File: config.mk
export PLATFORM = asap7
export DESIGN_NAME = sync_fifo_ext
export DESIGN_NICKNAME = d
export VERILOG_FILES = /design/src/rtl/sync_fifo_ext.sv
export SDC_FILE = /design/constraint.sdc
export NUM_CORES = 1
export LEC_CHECK = 0
export CORE_MARGIN = 2.5
export CORE_UTILIZATION = 35
export CORNER = WC
export DETAILED_ROUTE_END_ITERATION = 16
export DONT_BUFFER_PORTS = 1
export MAX_ROUTING_LAYER = M5
export PLACE_DENSITY_LB_ADDON = 0.2
export SETUP_SLACK_MARGIN = 2.0
export SLEW_MARGIN = 5
export SYNTH_ARGS = -nofsm -noshare
export SYNTH_HDL_FRONTEND = slang
export SYNTH_SLANG_ARGS = --single-unit
File: constraint.sdc
# times in ps, capacitances in fF
create_clock -name clk -period 614 [get_ports clk]
set_input_delay 61.4 -clock clk [delete_from_list [all_inputs] [get_ports clk]]
set_output_delay 61.4 -clock clk [all_outputs]
set_load 5 [all_outputs]
File: src/rtl/sync_fifo_ext.sv
// ---------------------------------------------------------------------------
// sync_fifo_ext
//   Single-clock parametrised FIFO. Uses all DEPTH entries by carrying an
//   extra wrap bit on each pointer. Reports occupancy, almost-full and
//   almost-empty thresholds, and one-cycle overflow/underflow pulses.
//   A write into a full FIFO is accepted when a read is accepted in the same
//   cycle. Read mode is chosen at build time: registered read (FWFT=0) or
//   first-word-fall-through (FWFT=1).
//
// Ports
//   clk           clock, rising edge
//   rst           synchronous active-high reset (priority over w_en/r_en)
//   w_en          write request
//   data_in       write data (WIDTH)
//   r_en          read request / FWFT pop of the current head
//   data_out      read data (WIDTH)
//   full          count == DEPTH
//   empty         count == 0
//   almost_full   count >= AF_THRESH
//   almost_empty  count <= AE_THRESH
//   count         occupancy 0..DEPTH ($clog2(DEPTH)+1 bits)
//   overflow      one-cycle pulse after a rejected write
//   underflow     one-cycle pulse after a rejected read
// ---------------------------------------------------------------------------
module sync_fifo_ext #(
    parameter int WIDTH     = 8,
    parameter int DEPTH     = 32,
    parameter int FWFT      = 0,
    parameter int AF_THRESH = DEPTH - 4,
    parameter int AE_THRESH = 4
) (
    input  logic                     clk,
    input  logic                     rst,
    input  logic                     w_en,
    input  logic [WIDTH-1:0]         data_in,
    input  logic                     r_en,
    output logic [WIDTH-1:0]         data_out,
    output logic                     full,
    output logic                     empty,
    output logic                     almost_full,
    output logic                     almost_empty,
    output logic [$clog2(DEPTH):0]   count,
    output logic                     overflow,
    output logic                     underflow
);

    localparam int A = $clog2(DEPTH);

    localparam logic [A:0] PTR_ZERO_C = {(A + 1){1'b0}};
    localparam logic [A:0] PTR_ONE_C  = {{A{1'b0}}, 1'b1};
    localparam logic [A:0] AF_THR_C   = (A + 1)'(AF_THRESH);
    localparam logic [A:0] AE_THR_C   = (A + 1)'(AE_THRESH);

    logic [WIDTH-1:0] mem_r [DEPTH];
    logic [A:0]       w_ptr_r;
    logic [A:0]       r_ptr_r;
    logic [A:0]       count_s;
    logic             full_s;
    logic             empty_s;
    logic             rd_ok_s;
    logic             wr_ok_s;
    logic             overflow_r;
    logic             underflow_r;

    // Occupancy, flags and accept decisions, derived only from registered pointers.
    always_comb begin
        count_s  = w_ptr_r - r_ptr_r;
        empty_s  = (w_ptr_r == r_ptr_r);
        // Same slot but opposite wrap bit means the writer is a full lap ahead.
        full_s   = (w_ptr_r[A-1:0] == r_ptr_r[A-1:0]) && (w_ptr_r[A] != r_ptr_r[A]);
        rd_ok_s  = r_en && !empty_s;
        // A full FIFO still accepts a write when a slot is freed this cycle.
        wr_ok_s  = w_en && (!full_s || rd_ok_s);
    end

    assign count        = count_s;
    assign full         = full_s;
    assign empty        = empty_s;
    assign almost_full  = (count_s >= AF_THR_C);
    assign almost_empty = (count_s <= AE_THR_C);
    assign overflow     = overflow_r;
    assign underflow    = underflow_r;

    // Storage array; intentionally not reset, stale data is unreachable after reset.
    always_ff @(posedge clk) begin
        if (wr_ok_s) begin
            mem_r[w_ptr_r[A-1:0]] <= data_in;
        end
    end

    // Pointer advance and rejected-request pulses.
    always_ff @(posedge clk) begin
        if (rst) begin
            w_ptr_r     <= PTR_ZERO_C;
            r_ptr_r     <= PTR_ZERO_C;
            overflow_r  <= 1'b0;
            underflow_r <= 1'b0;
        end else begin
            if (wr_ok_s) begin
                w_ptr_r <= w_ptr_r + PTR_ONE_C;
            end
            if (rd_ok_s) begin
                r_ptr_r <= r_ptr_r + PTR_ONE_C;
            end
            overflow_r  <= w_en && !wr_ok_s;
            underflow_r <= r_en && empty_s;
        end
    end

    generate
        if (FWFT != 0) begin : g_fwft
            // Head word is presented directly; zero when nothing is stored.
            always_comb begin
                if (!empty_s) begin
                    data_out = mem_r[r_ptr_r[A-1:0]];
                end else begin
                    data_out = {WIDTH{1'b0}};
                end
            end
        end else begin : g_std
            logic [WIDTH-1:0] data_out_r;

            // Registered read; the array read sees the pre-edge contents, so a
            // same-cycle write into the head slot of a full FIFO is never returned.
            always_ff @(posedge clk) begin
                if (rst) begin
                    data_out_r <= {WIDTH{1'b0}};
                end else if (rd_ok_s) begin
                    data_out_r <= mem_r[r_ptr_r[A-1:0]];
                end
            end

            assign data_out = data_out_r;
        end
    endgenerate

endmodule

==> summary.md, run 1 <==
| Metric | Value |
|---|---|
| Highest-count cells in the layout ignoring fill and taps | 274 x DFFHQNx1_ASAP7_75t_R, 254 x AO21x1_ASAP7_75t_R, 164 x NOR2x1_ASAP7_75t_R |
| Most used DFF post-synth | DFFHQNx1_ASAP7_75t_R |
| Count of TritonRoute iterations in the first routing pass | 3 |
| Remaining DRCs | 0 |
| Crit path required time | 553 ps |
| Launch point of the critical path | r_ptr_r[0] |
| Total via count after detailed routing | 12,729 |
| Pin count of the biggest net entering global routing | 94 |
| Root buf cell | BUFx8_ASAP7_75t_R |
| Transition time of the tightest slew-check pin | 273 ps |
| Lkg Pwr | 2660 nW |
| Relative area change from synthesis to final layout | 3.08% |
| Global-route usage over all layers | 8.22% |
| Min-Delay Path Class | in -> reg |
| CP Class | reg -> out |
| Depth of the CTS H-tree | 1 |
| Number of maximum-capacitance constraint violations | 0 |
| Async set-reset flop share out of synthesis | 0% |
| I/O pin count | 32 |
| Avg Inst Size Synth | 0.131 um2 |
| Hold_ws | 3.65 ps |
| YS warnings | 1 |
| Total instance count after detailed placement | 1,603 |
| Power density over the cells | 5520 nW/um2 |
| Cell Count, Final, Fillers Out | 1,662 |
| Average wire length per cell after detail routing | 2.69 um |
| Number of DRC violations after detailed-routing iteration 0 | 180 |
| Number of nets with antenna violations after detailed routing | 0 |
| Ordered cell list for the critical path | INVx4 > AND2x4 > FAx1 > MAJx2 > MAJx2 > XNOR2x2 > OR3x1 > NAND2x2 |
| Final hold violations | 0 |
| Share of the synthesized area in the top cell type | 40.6% |
| Startpoint type of the worst setup path | register |
| I/O Buffers | 0 |
| Total buffers and inverters traversed by the critical path | 1 |
| Post-layout worst setup margin | -0.740 ps |
| Sequential-to-total area share from yosys stat | 40.6% |
| HPWL after detailed placement | 2840 um |
| Post-layout nets | 1,489 |
| DIE AREA | 833 um2 |
| Worst-path maximum fanout | 3 |
| Slew Viols, Final | 0 |
| Peak Freq | 1.63 GHz |
| Worst rel slew slack | 14.8% |
| Via count of the first global-routing pass | 11,175 |
| Fin crit period | 615 ps |
| Flip-flop and latch count after synthesis | 278 |
| Cell taking the most area after synthesis | DFFHQNx1_ASAP7_75t_R |
| Final number of setup-violating endpoints | 1 |
| Row Count | 87 |
| Skew-Pair Late Insertion Delay | 127 ps |
| CTS tree | done |
| Setup repair after global routing missed its margin | yes |
| Per-cell via count in the routed design | 7.66 |
| HP Start | data_in[5] |
| Mapped Nets | 1,536 |
| Count of different cell masters after synthesis | 37 |
| Worst IR drop on VDD | 2400 uV |
| Cell with the biggest individual delay on the critical path | DFFHQNx3_ASAP7_75t_R |
| Data arrival time of the critical path | 553 ps |
| Worst path max stage delay | 116 ps |
| Number of sinks driven by the clock tree | 278 |
| Worst Skew | 12.3 ps |
| Synth Instances | 1,523 |
| Diodes inserted | 0 |
| Height of the die | 28.9 um |
| Kind of cell adding the most delay to the critical path | adder cells |
| Cell types occupying the most area after synthesis | DFFHQNx1_ASAP7_75t_R 41%, AO21x1_ASAP7_75t_R 11%, NOR2x1_ASAP7_75t_R 7.2%, NAND2x1_ASAP7_75t_R 5.9%, AND2x2_ASAP7_75t_R 4.5% |
| CP Capture Type | output pin |
| Final RePlAce weighted congestion | 0.598 |
| Startpoint of the most critical register-to-register path | r_ptr_r[0] |
| Maximum clock path buffer count | 3 |
| Congestion Overflow GR | 0 |
| Number of buffers created by CTS | 18 |
| Cell occurring most often along the worst timing path | MAJx2_ASAP7_75t_R |
| DRT Wirelength | 4470 um |
| Cell Area, Synth | 199 um2 |
| First-pass GRT wire length | 6670 um |
| Status | complete, but fails checks |
| Final worst-path cycle share | 100% |
| Most common cell after layout, fill and taps aside | DFFHQNx1_ASAP7_75t_R |
| Fraction of layout cells with a size suffix above 1 | 25.9% |
| Core area | 559 um2 |
| Pre-CTS worst setup slack | 57.0 ps |
| Die boundary width | 28.9 um |
| Total Power Consumption | 1.13 mW |
| Failing checks | setup timing |
| CTS clock-pin slew for the worst setup and hold paths | 23 ps |
| Starting density of the core | 35.7% |
[flip-flops by register name, indices dropped and copies added (netlist names)]
| signal | count |
|---|---|
| data_out | 8 |
| mem_r | 256 |
| overflow | 1 |
| r_ptr_r | 6 |
| underflow | 1 |
| w_ptr_r | 6 |
[logic make-up after synthesis]
group,after synthesis,share of synthesized area (%)
XOR/XNOR,19,1.57
AND/OR/NAND/NOR,514,23.4
buffers and inverters,229,9.30
flip-flops,278,40.6
AO/OA/AOI/OAI,479,24.8
adder cells (fa/ha/maj),4,0.300
[timing repair]
action,CTS,global route
pin swaps,6,3
hold endpoints to repair,267,1
endpoints found under the setup margin,4,4
setup buffers,5,1
hold buffers,20,1
[cell usage after synthesis, types with 4 or more instances]
master and count:
XNOR2x2_ASAP7_75t_R 11, NAND2x2_ASAP7_75t_R 13, OR4x1_ASAP7_75t_R 14, BUFx12f_ASAP7_75t_R 8, OR2x2_ASAP7_75t_R 7, AND3x1_ASAP7_75t_R 10, NOR2x1_ASAP7_75t_R 164, OA21x2_ASAP7_75t_R 57
OAI21x1_ASAP7_75t_R 60, BUFx4f_ASAP7_75t_R 13, AOI221x1_ASAP7_75t_R 7, OA211x2_ASAP7_75t_R 50, AND4x1_ASAP7_75t_R 35, AOI22x1_ASAP7_75t_R 18, OR3x1_ASAP7_75t_R 28, BUFx3_ASAP7_75t_R 35
AO21x1_ASAP7_75t_R 255, BUFx2_ASAP7_75t_R 81, AO32x1_ASAP7_75t_R 8, OR5x1_ASAP7_75t_R 4, AOI21x1_ASAP7_75t_R 9, AO221x1_ASAP7_75t_R 9, NAND2x1_ASAP7_75t_R 134, INVx1_ASAP7_75t_R 73
AND2x2_ASAP7_75t_R 103, DFFHQNx1_ASAP7_75t_R 278, BUFx6f_ASAP7_75t_R 19
[where the power goes]
part	internal (mW)	switching (mW)
Clock	0.209	0.158
Combinational	0.122	0.131
Sequential	0.484	0.0271
Total	0.815	0.316
[cell type report]
type / instances / area (um2)
fill: 2603 / 354
tap: 174 / 5.07
sequential: 278 / 81.1
clock inverter: 6 / 0.773
inverter: 73 / 3.28
multi-input combinational: 1016 / 100
clock buffer: 26 / 7.52
timing repair buffer: 89 / 7.71
[final timing paths]
check / end / slack, ps / cells past startpoint
worst max-delay path: almost_full / -0.7 / 8
worst min-delay path: mem_r[21][5] / 4 / 2
worst max register to register: mem_r[10][5] / 25 / 9
worst min register to register: mem_r[23][6] / 75 / 1
[through the flow]
step	area, um2	utilization, %	TNS [ps]
global route	206	36.7	-42.3
finish	206	36.7	-0.740
CTS	205	36.7	-4.47
global placement	195	34.8	0
floorplan	199	-	0
detailed placement	195	34.8	0
[metal layers]
metal	wire [um]	global-route usage, %	vias up
M1	-	-	4998
M6	0	-	0
M3	2050	12.1	455
M4	278	1.16	47
M7	0	-	-
M5	67	0.802	0
M2	2080	16.5	7229
Power figures use the tool's default switching activity.
==> inputs of run 2 (changes only) <==
--- a/config.mk
+++ b/config.mk
@@ -12,7 +12,7 @@
 export DONT_BUFFER_PORTS = 1
 export MAX_ROUTING_LAYER = M5
 export PLACE_DENSITY_LB_ADDON = 0.2
-export SETUP_SLACK_MARGIN = 2.0
+export SETUP_SLACK_MARGIN = 10.0
 export SLEW_MARGIN = 5
 export SYNTH_ARGS = -nofsm -noshare
 export SYNTH_HDL_FRONTEND = slang
==> run 2 against run 1 <==
The run still ends with setup timing unresolved. Register-to-register slack hardly changed. Cell count unchanged. Sequential share of layout area is essentially flat. Wire length about the same. Clock skew about the same. Via count barely moved. Worst setup slack lost 0.38 ps. Total power about the same. Cell area barely moved. Critical path type unchanged.
==> summary.md, run 2 (synthesis gave the netlist of run 1 again) <==
| Metric | Value |
|---|---|
| Diodes inserted | 0 |
| Starting density of the core | 35.7% |
| First-pass GRT wire length | 6670 um |
| Number of sinks driven by the clock tree | 278 |
| Global-route usage over all layers | 8.22% |
| Slew Viols, Final | 0 |
| Cell occurring most often along the worst timing path | MAJx2_ASAP7_75t_R |
| Status | complete, but fails checks |
| Layout filler cell count | 2,604 |
| Row Count | 87 |
| Ordered cell list for the critical path | INVx4 > AND2x4 > FAx1 > MAJx2 > MAJx2 > XNOR2x2 > OR3x1 > NAND2x2 |
| Most common cell after layout, fill and taps aside | DFFHQNx1_ASAP7_75t_R |
| Worst Skew | 12.3 ps |
| Largest register FFs | 256 |
| Amount of wire on M3 after detailed routing | 2050 um |
| Total via count after detailed routing | 12,733 |
| Final hold violations | 0 |
| Setup repair after global routing missed its margin | yes |
| Cell with the biggest individual delay on the critical path | DFFHQNx3_ASAP7_75t_R |
| Final worst-path cycle share | 100% |
| Sequential cell area in the final layout | 81.1 um2 |
| Count of TritonRoute iterations in the first routing pass | 3 |
| Relative area change from synthesis to final layout | 3.09% |
| Number of nets with antenna violations after detailed routing | 0 |
| Skew-Pair Late Insertion Delay | 126 ps |
| Worst rel slew slack | 17.4% |
| Pre-CTS worst setup slack | 57.0 ps |
| Worst IR drop on VDD | 2390 uV |
| Via count of the first global-routing pass | 11,176 |
| I/O Buffers | 0 |
| Number of buffers created by CTS | 18 |
| Lkg Pwr | 2660 nW |
| Height of the die | 28.9 um |
| Min-Delay Path Class | in -> reg |
| Worst path max stage delay | 116 ps |
| Slack of the worst reg-to-reg path | 24 ps |
| Core area | 559 um2 |
| Data arrival time of the critical path | 554 ps |
| Pin count of the biggest net entering global routing | 94 |
| Fin crit period | 615 ps |
| DIE AREA | 833 um2 |
| Final number of setup-violating endpoints | 1 |
| Root buf cell | BUFx8_ASAP7_75t_R |
| Failing checks | setup timing |
| Worst-path maximum fanout | 3 |
| Crit path required time | 553 ps |
| Power density over the cells | 5520 nW/um2 |
| Total Power Consumption | 1.13 mW |
| CTS tree | done |
| Total M4 wirelength after detailed routing | 278 um |
| Kind of cell adding the most delay to the critical path | adder cells |
| Final RePlAce weighted congestion | 0.598 |
| CTS clock-pin slew for the worst setup and hold paths | 24 ps |
| Remaining DRCs | 0 |
| Number of DRC violations after detailed-routing iteration 0 | 185 |
| Footprint of the multi-input gates | 100 um2 |
| Post-layout worst setup margin | -1.12 ps |
| Per-cell via count in the routed design | 7.66 |
| Total buffers and inverters traversed by the critical path | 1 |
| CP Class | reg -> out |
| Post-layout nets | 1,489 |
| Maximum clock path buffer count | 3 |
| Startpoint type of the worst setup path | register |
| Average wire length per cell after detail routing | 2.69 um |
| Congestion Overflow GR | 0 |
| Transition time of the tightest slew-check pin | 264 ps |
| Length of routed wiring on M2 | 2080 um |
| DRT Wirelength | 4470 um |
| Peak Freq | 1.63 GHz |
| CP Capture Type | output pin |
| Die boundary width | 28.9 um |
| I/O pin count | 32 |
| Depth of the CTS H-tree | 1 |
| HPWL after detailed placement | 2840 um |
| Fraction of layout cells with a size suffix above 1 | 25.9% |
| Highest-count cells in the layout ignoring fill and taps | 274 x DFFHQNx1_ASAP7_75t_R, 254 x AO21x1_ASAP7_75t_R, 164 x NOR2x1_ASAP7_75t_R |
| Number of maximum-capacitance constraint violations | 0 |
==> run 2: cell count changes in the layout (fill, tap and decap cells not counted) <==
cell / delta
INVx1_ASAP7_75t_R: -1
INVx2_ASAP7_75t_R: +1
==> run 2: worst paths after layout <==
kind	startpoint	to	cells past startpoint
worst max-delay path	r_ptr_r[0]	almost_full	8
worst min register to register	mem_r[23][6]	mem_r[23][6]	1
worst max register to register	r_ptr_r[0]	mem_r[10][5]	9
worst min-delay path	data_in[5]	mem_r[21][5]	2
==> run 2: worst register-to-register path, stage by stage (launching register included) <==
cell and delay (ps):
DFFHQNx3_ASAP7_75t_R 116, BUFx2_ASAP7_75t_R 51, XNOR2x1_ASAP7_75t_R 40, NAND2x1_ASAP7_75t_R 26, OA31x2_ASAP7_75t_R 91, BUFx6f_ASAP7_75t_R 63
AND4x1_ASAP7_75t_R 48, BUFx2_ASAP7_75t_R 70, NOR2x1_ASAP7_75t_R 35, AO21x1_ASAP7_75t_R 37
==> run 2: metrics by stage <==
step                      hold slack (ps)  area [um2]  util [%]  cells  TNS, ps
final                                3.94         206      36.8   1662    -1.12
after global routing                0.350         206      36.8   1662    -34.9
after CTS                           0.608         205      36.7   1660    -6.24
after detailed placement             54.4         195      34.8   1603        0
after global placement               54.2         195      34.8   1603        0
after floorplan                      52.7         199         -   1523        0
==> run 2: repair_timing <==
action / 4_1_cts / 5_1_grt
hold buffers: 20 / 1
pin swaps: 6 / 3
hold endpoints to repair: 267 / 1
setup buffers: 5 / 1
cloned: 0 / 0
setup endpoints to repair: 4 / 4
==> run 2: layer usage <==
metal | up-vias | track usage (%) | share of wire [%]
M7 | - | - | 0
M6 | 0 | - | 0
M5 | 0 | 0.802 | 1.5
M4 | 43 | 1.16 | 6.2
M3 | 457 | 12.1 | 46
M2 | 7235 | 16.5 | 46
M1 | 4998 | - | -
==> run 2: where the power goes <==
| group | total (mW) | internal, mW | switching (mW) | leakage (nW) |
|---|---|---|---|---|
| logic | 0.255 | 0.122 | 0.131 | 1580 |
| registers | 0.512 | 0.484 | 0.0271 | 900 |
| clock network | 0.367 | 0.209 | 0.158 | 173 |
==> run 2: cell type report <==
class	count	share of cell area (%)
multi-input cells	1016	48.7
flip-flops and latches	278	39.5
repair buffers	89	3.75
clock buffers	26	3.66
well taps	174	2.47
inverters	73	1.60
clock inverters	6	0.376
==> inputs of run 3 (changes only) <==
--- a/config.mk
+++ b/config.mk
@@ -12,6 +12,7 @@
 export DONT_BUFFER_PORTS = 1
 export MAX_ROUTING_LAYER = M5
 export PLACE_DENSITY_LB_ADDON = 0.2
+export RECOVER_POWER = 25
 export SETUP_SLACK_MARGIN = 10.0
 export SLEW_MARGIN = 5
 export SYNTH_ARGS = -nofsm -noshare
==> run 3 against run 2 <==
The run still ends with setup timing unresolved. Critical path depth unchanged. Sequential share of layout area up 0.053 points. Clock power about the same. Die area unchanged. Flip-flop and latch count unchanged. Non-clock buffer count unchanged. Fmax about the same. Cell area down 0.13%. Critical path type unchanged. Highest routed layer unchanged.
==> summary.md, run 3 (synthesis gave the netlist of run 1 again) <==
| Metric | Value |
|---|---|
| Failing checks | setup timing |
| Root buf cell | BUFx8_ASAP7_75t_R |
| Row Count | 87 |
| Slew Viols, Final | 0 |
| Length of routed wiring on M2 | 2060 um |
| Number of DRC violations after detailed-routing iteration 0 | 199 |
| Total via count after detailed routing | 12,733 |
| Remaining DRCs | 0 |
| Pre-CTS worst setup slack | 57.0 ps |
| Count of TritonRoute iterations in the first routing pass | 4 |
| Reported net switching power | 0.317 mW |
| Setup repair after global routing missed its margin | yes |
| DRT Wirelength | 4470 um |
| Transition time of the tightest slew-check pin | 256 ps |
| Most common cell after layout, fill and taps aside | DFFHQNx1_ASAP7_75t_R |
| Global-route usage over all layers | 8.22% |
| Logic pwr share | 22.5% |
| Skew-Pair Late Insertion Delay | 127 ps |
| Switching Fraction | 27.9% |
| I/O pin count | 32 |
| Height of the die | 28.9 um |
| Number of sinks driven by the clock tree | 278 |
| Relative area change from synthesis to final layout | 2.95% |
| Number of buffers created by CTS | 18 |
| Placed cell area | 195 um2 |
| Min-Delay Path Class | in -> reg |
| Die boundary width | 28.9 um |
| Final Instance Area | 205 um2 |
| Largest register FFs | 256 |
| Final hold violations | 0 |
| First-pass GRT wire length | 6670 um |
| Post-layout worst setup margin | -1.41 ps |
| Topmost layer with routed signal wires | M5 |
| Total Power Consumption | 1.13 mW |
| Core area | 559 um2 |
| Relative contribution of sequential cells to total power | 45.2% |
| Worst Skew | 12.7 ps |
| DIE AREA | 833 um2 |
| Data arrival time of the critical path | 554 ps |
| Starting density of the core | 35.7% |
| Average wire length per cell after detail routing | 2.69 um |
| Maximum clock path buffer count | 3 |
| Number of maximum-capacitance constraint violations | 0 |
| Highest-count cells in the layout ignoring fill and taps | 274 x DFFHQNx1_ASAP7_75t_R, 255 x AO21x1_ASAP7_75t_R, 164 x NOR2x1_ASAP7_75t_R |
| Via count of the first global-routing pass | 11,176 |
| Worst-path maximum fanout | 3 |
| Congestion Overflow GR | 0 |
| Worst rel slew slack | 19.8% |
| Per-cell via count in the routed design | 7.66 |
| HPWL after detailed placement | 2840 um |
| Clock share of power | 32.4% |
| Total M4 wirelength after detailed routing | 290 um |
| Power density over the cells | 5530 nW/um2 |
| Depth of the CTS H-tree | 1 |
| Pin count of the biggest net entering global routing | 94 |
| Cell Count, Final, Fillers Out | 1,662 |
| CTS clock-pin slew for the worst setup and hold paths | 24 ps |
| Peak Freq | 1.62 GHz |
| Crit path required time | 553 ps |
| Status | complete, but fails checks |
| CP Capture Type | output pin |
| Final RePlAce weighted congestion | 0.598 |
| Hold_ws | 4.40 ps |
| Number of nets with antenna violations after detailed routing | 0 |
| Design internal power | 0.815 mW |
| Worst IR drop on VDD | 2390 uV |
| Fraction of layout cells with a size suffix above 1 | 25.8% |
| Total instance count after detailed placement | 1,603 |
| Lkg Pwr | 2650 nW |
| Startpoint type of the worst setup path | register |
| Fin crit period | 615 ps |
| CTS tree | done |
| Final worst-path cycle share | 100% |
| Diodes inserted | 0 |
| Post-layout nets | 1,489 |
| Amount of wire on M3 after detailed routing | 2050 um |
| I/O Buffers | 0 |
| CP Class | reg -> out |
| Final number of setup-violating endpoints | 1 |
==> run 3: final cells by class <==
type | count | area, um2
well taps | 174 | 5.07
repair buffers | 89 | 7.51
clock inverters | 6 | 0.773
fillers | 2603 | 354
flip-flops and latches | 278 | 81.1
inverters | 73 | 3.30
clock buffers | 26 | 7.52
multi-input cells | 1016 | 100
==> run 3: through the flow <==
| step | setup TNS [ps] | utilization (%) |
|---|---|---|
| after floorplan | 0 | - |
| after global placement | 0 | 34.8 |
| after detailed placement | 0 | 34.8 |
| after CTS | -6.24 | 36.7 |
| after global routing | -106 | 36.7 |
| final | -1.41 | 36.7 |
==> run 3: power by group through the flow <==
stage / sequential (mW) / combinational (mW) / clock, mW
floorplan: 0.521 / 0.227 / 0
finish: 0.512 / 0.255 / 0.367
detailed placement: 0.527 / 0.237 / 0
global route: 0.515 / 0.268 / 0.386
CTS: 0.513 / 0.256 / 0.373
global placement: 0.527 / 0.237 / 0
==> run 3: final timing paths <==
path | startpoint | end | slack [ps] | cells past startpoint
worst max-delay path | r_ptr_r[0] | almost_full | -1 | 8
worst min register to register | mem_r[23][6] | mem_r[23][6] | 75 | 1
worst min-delay path | data_in[5] | mem_r[21][5] | 4 | 2
worst max register to register | r_ptr_r[0] | mem_r[10][5] | 2 | 9
==> run 3: timing repair <==
item,CTS,global route
pin swaps,6,3
endpoints found under the hold margin,267,1
endpoints found under the setup margin,4,4
hold buffers,20,1
setup buffers,5,1
==> run 3: critical path, stage by stage, from the launching register on <==
cell                  delay [ps]
DFFHQNx3_ASAP7_75t_R         116
INVx4_ASAP7_75t_R             22
AND2x4_ASAP7_75t_R            31
FAx1_ASAP7_75t_R              32
MAJx2_ASAP7_75t_R             53
MAJx2_ASAP7_75t_R             42
XNOR2x2_ASAP7_75t_R           44
OR3x1_ASAP7_75t_R             52
NAND2x2_ASAP7_75t_R           35
==> run 3: layer usage <==
layer | vias to the layer above | track usage [%]
M1 | 4999 | -
M2 | 7201 | 16.5
M3 | 487 | 12.1
M4 | 46 | 1.16
M5 | 0 | 0.802
M6 | 0 | -
M7 | - | -
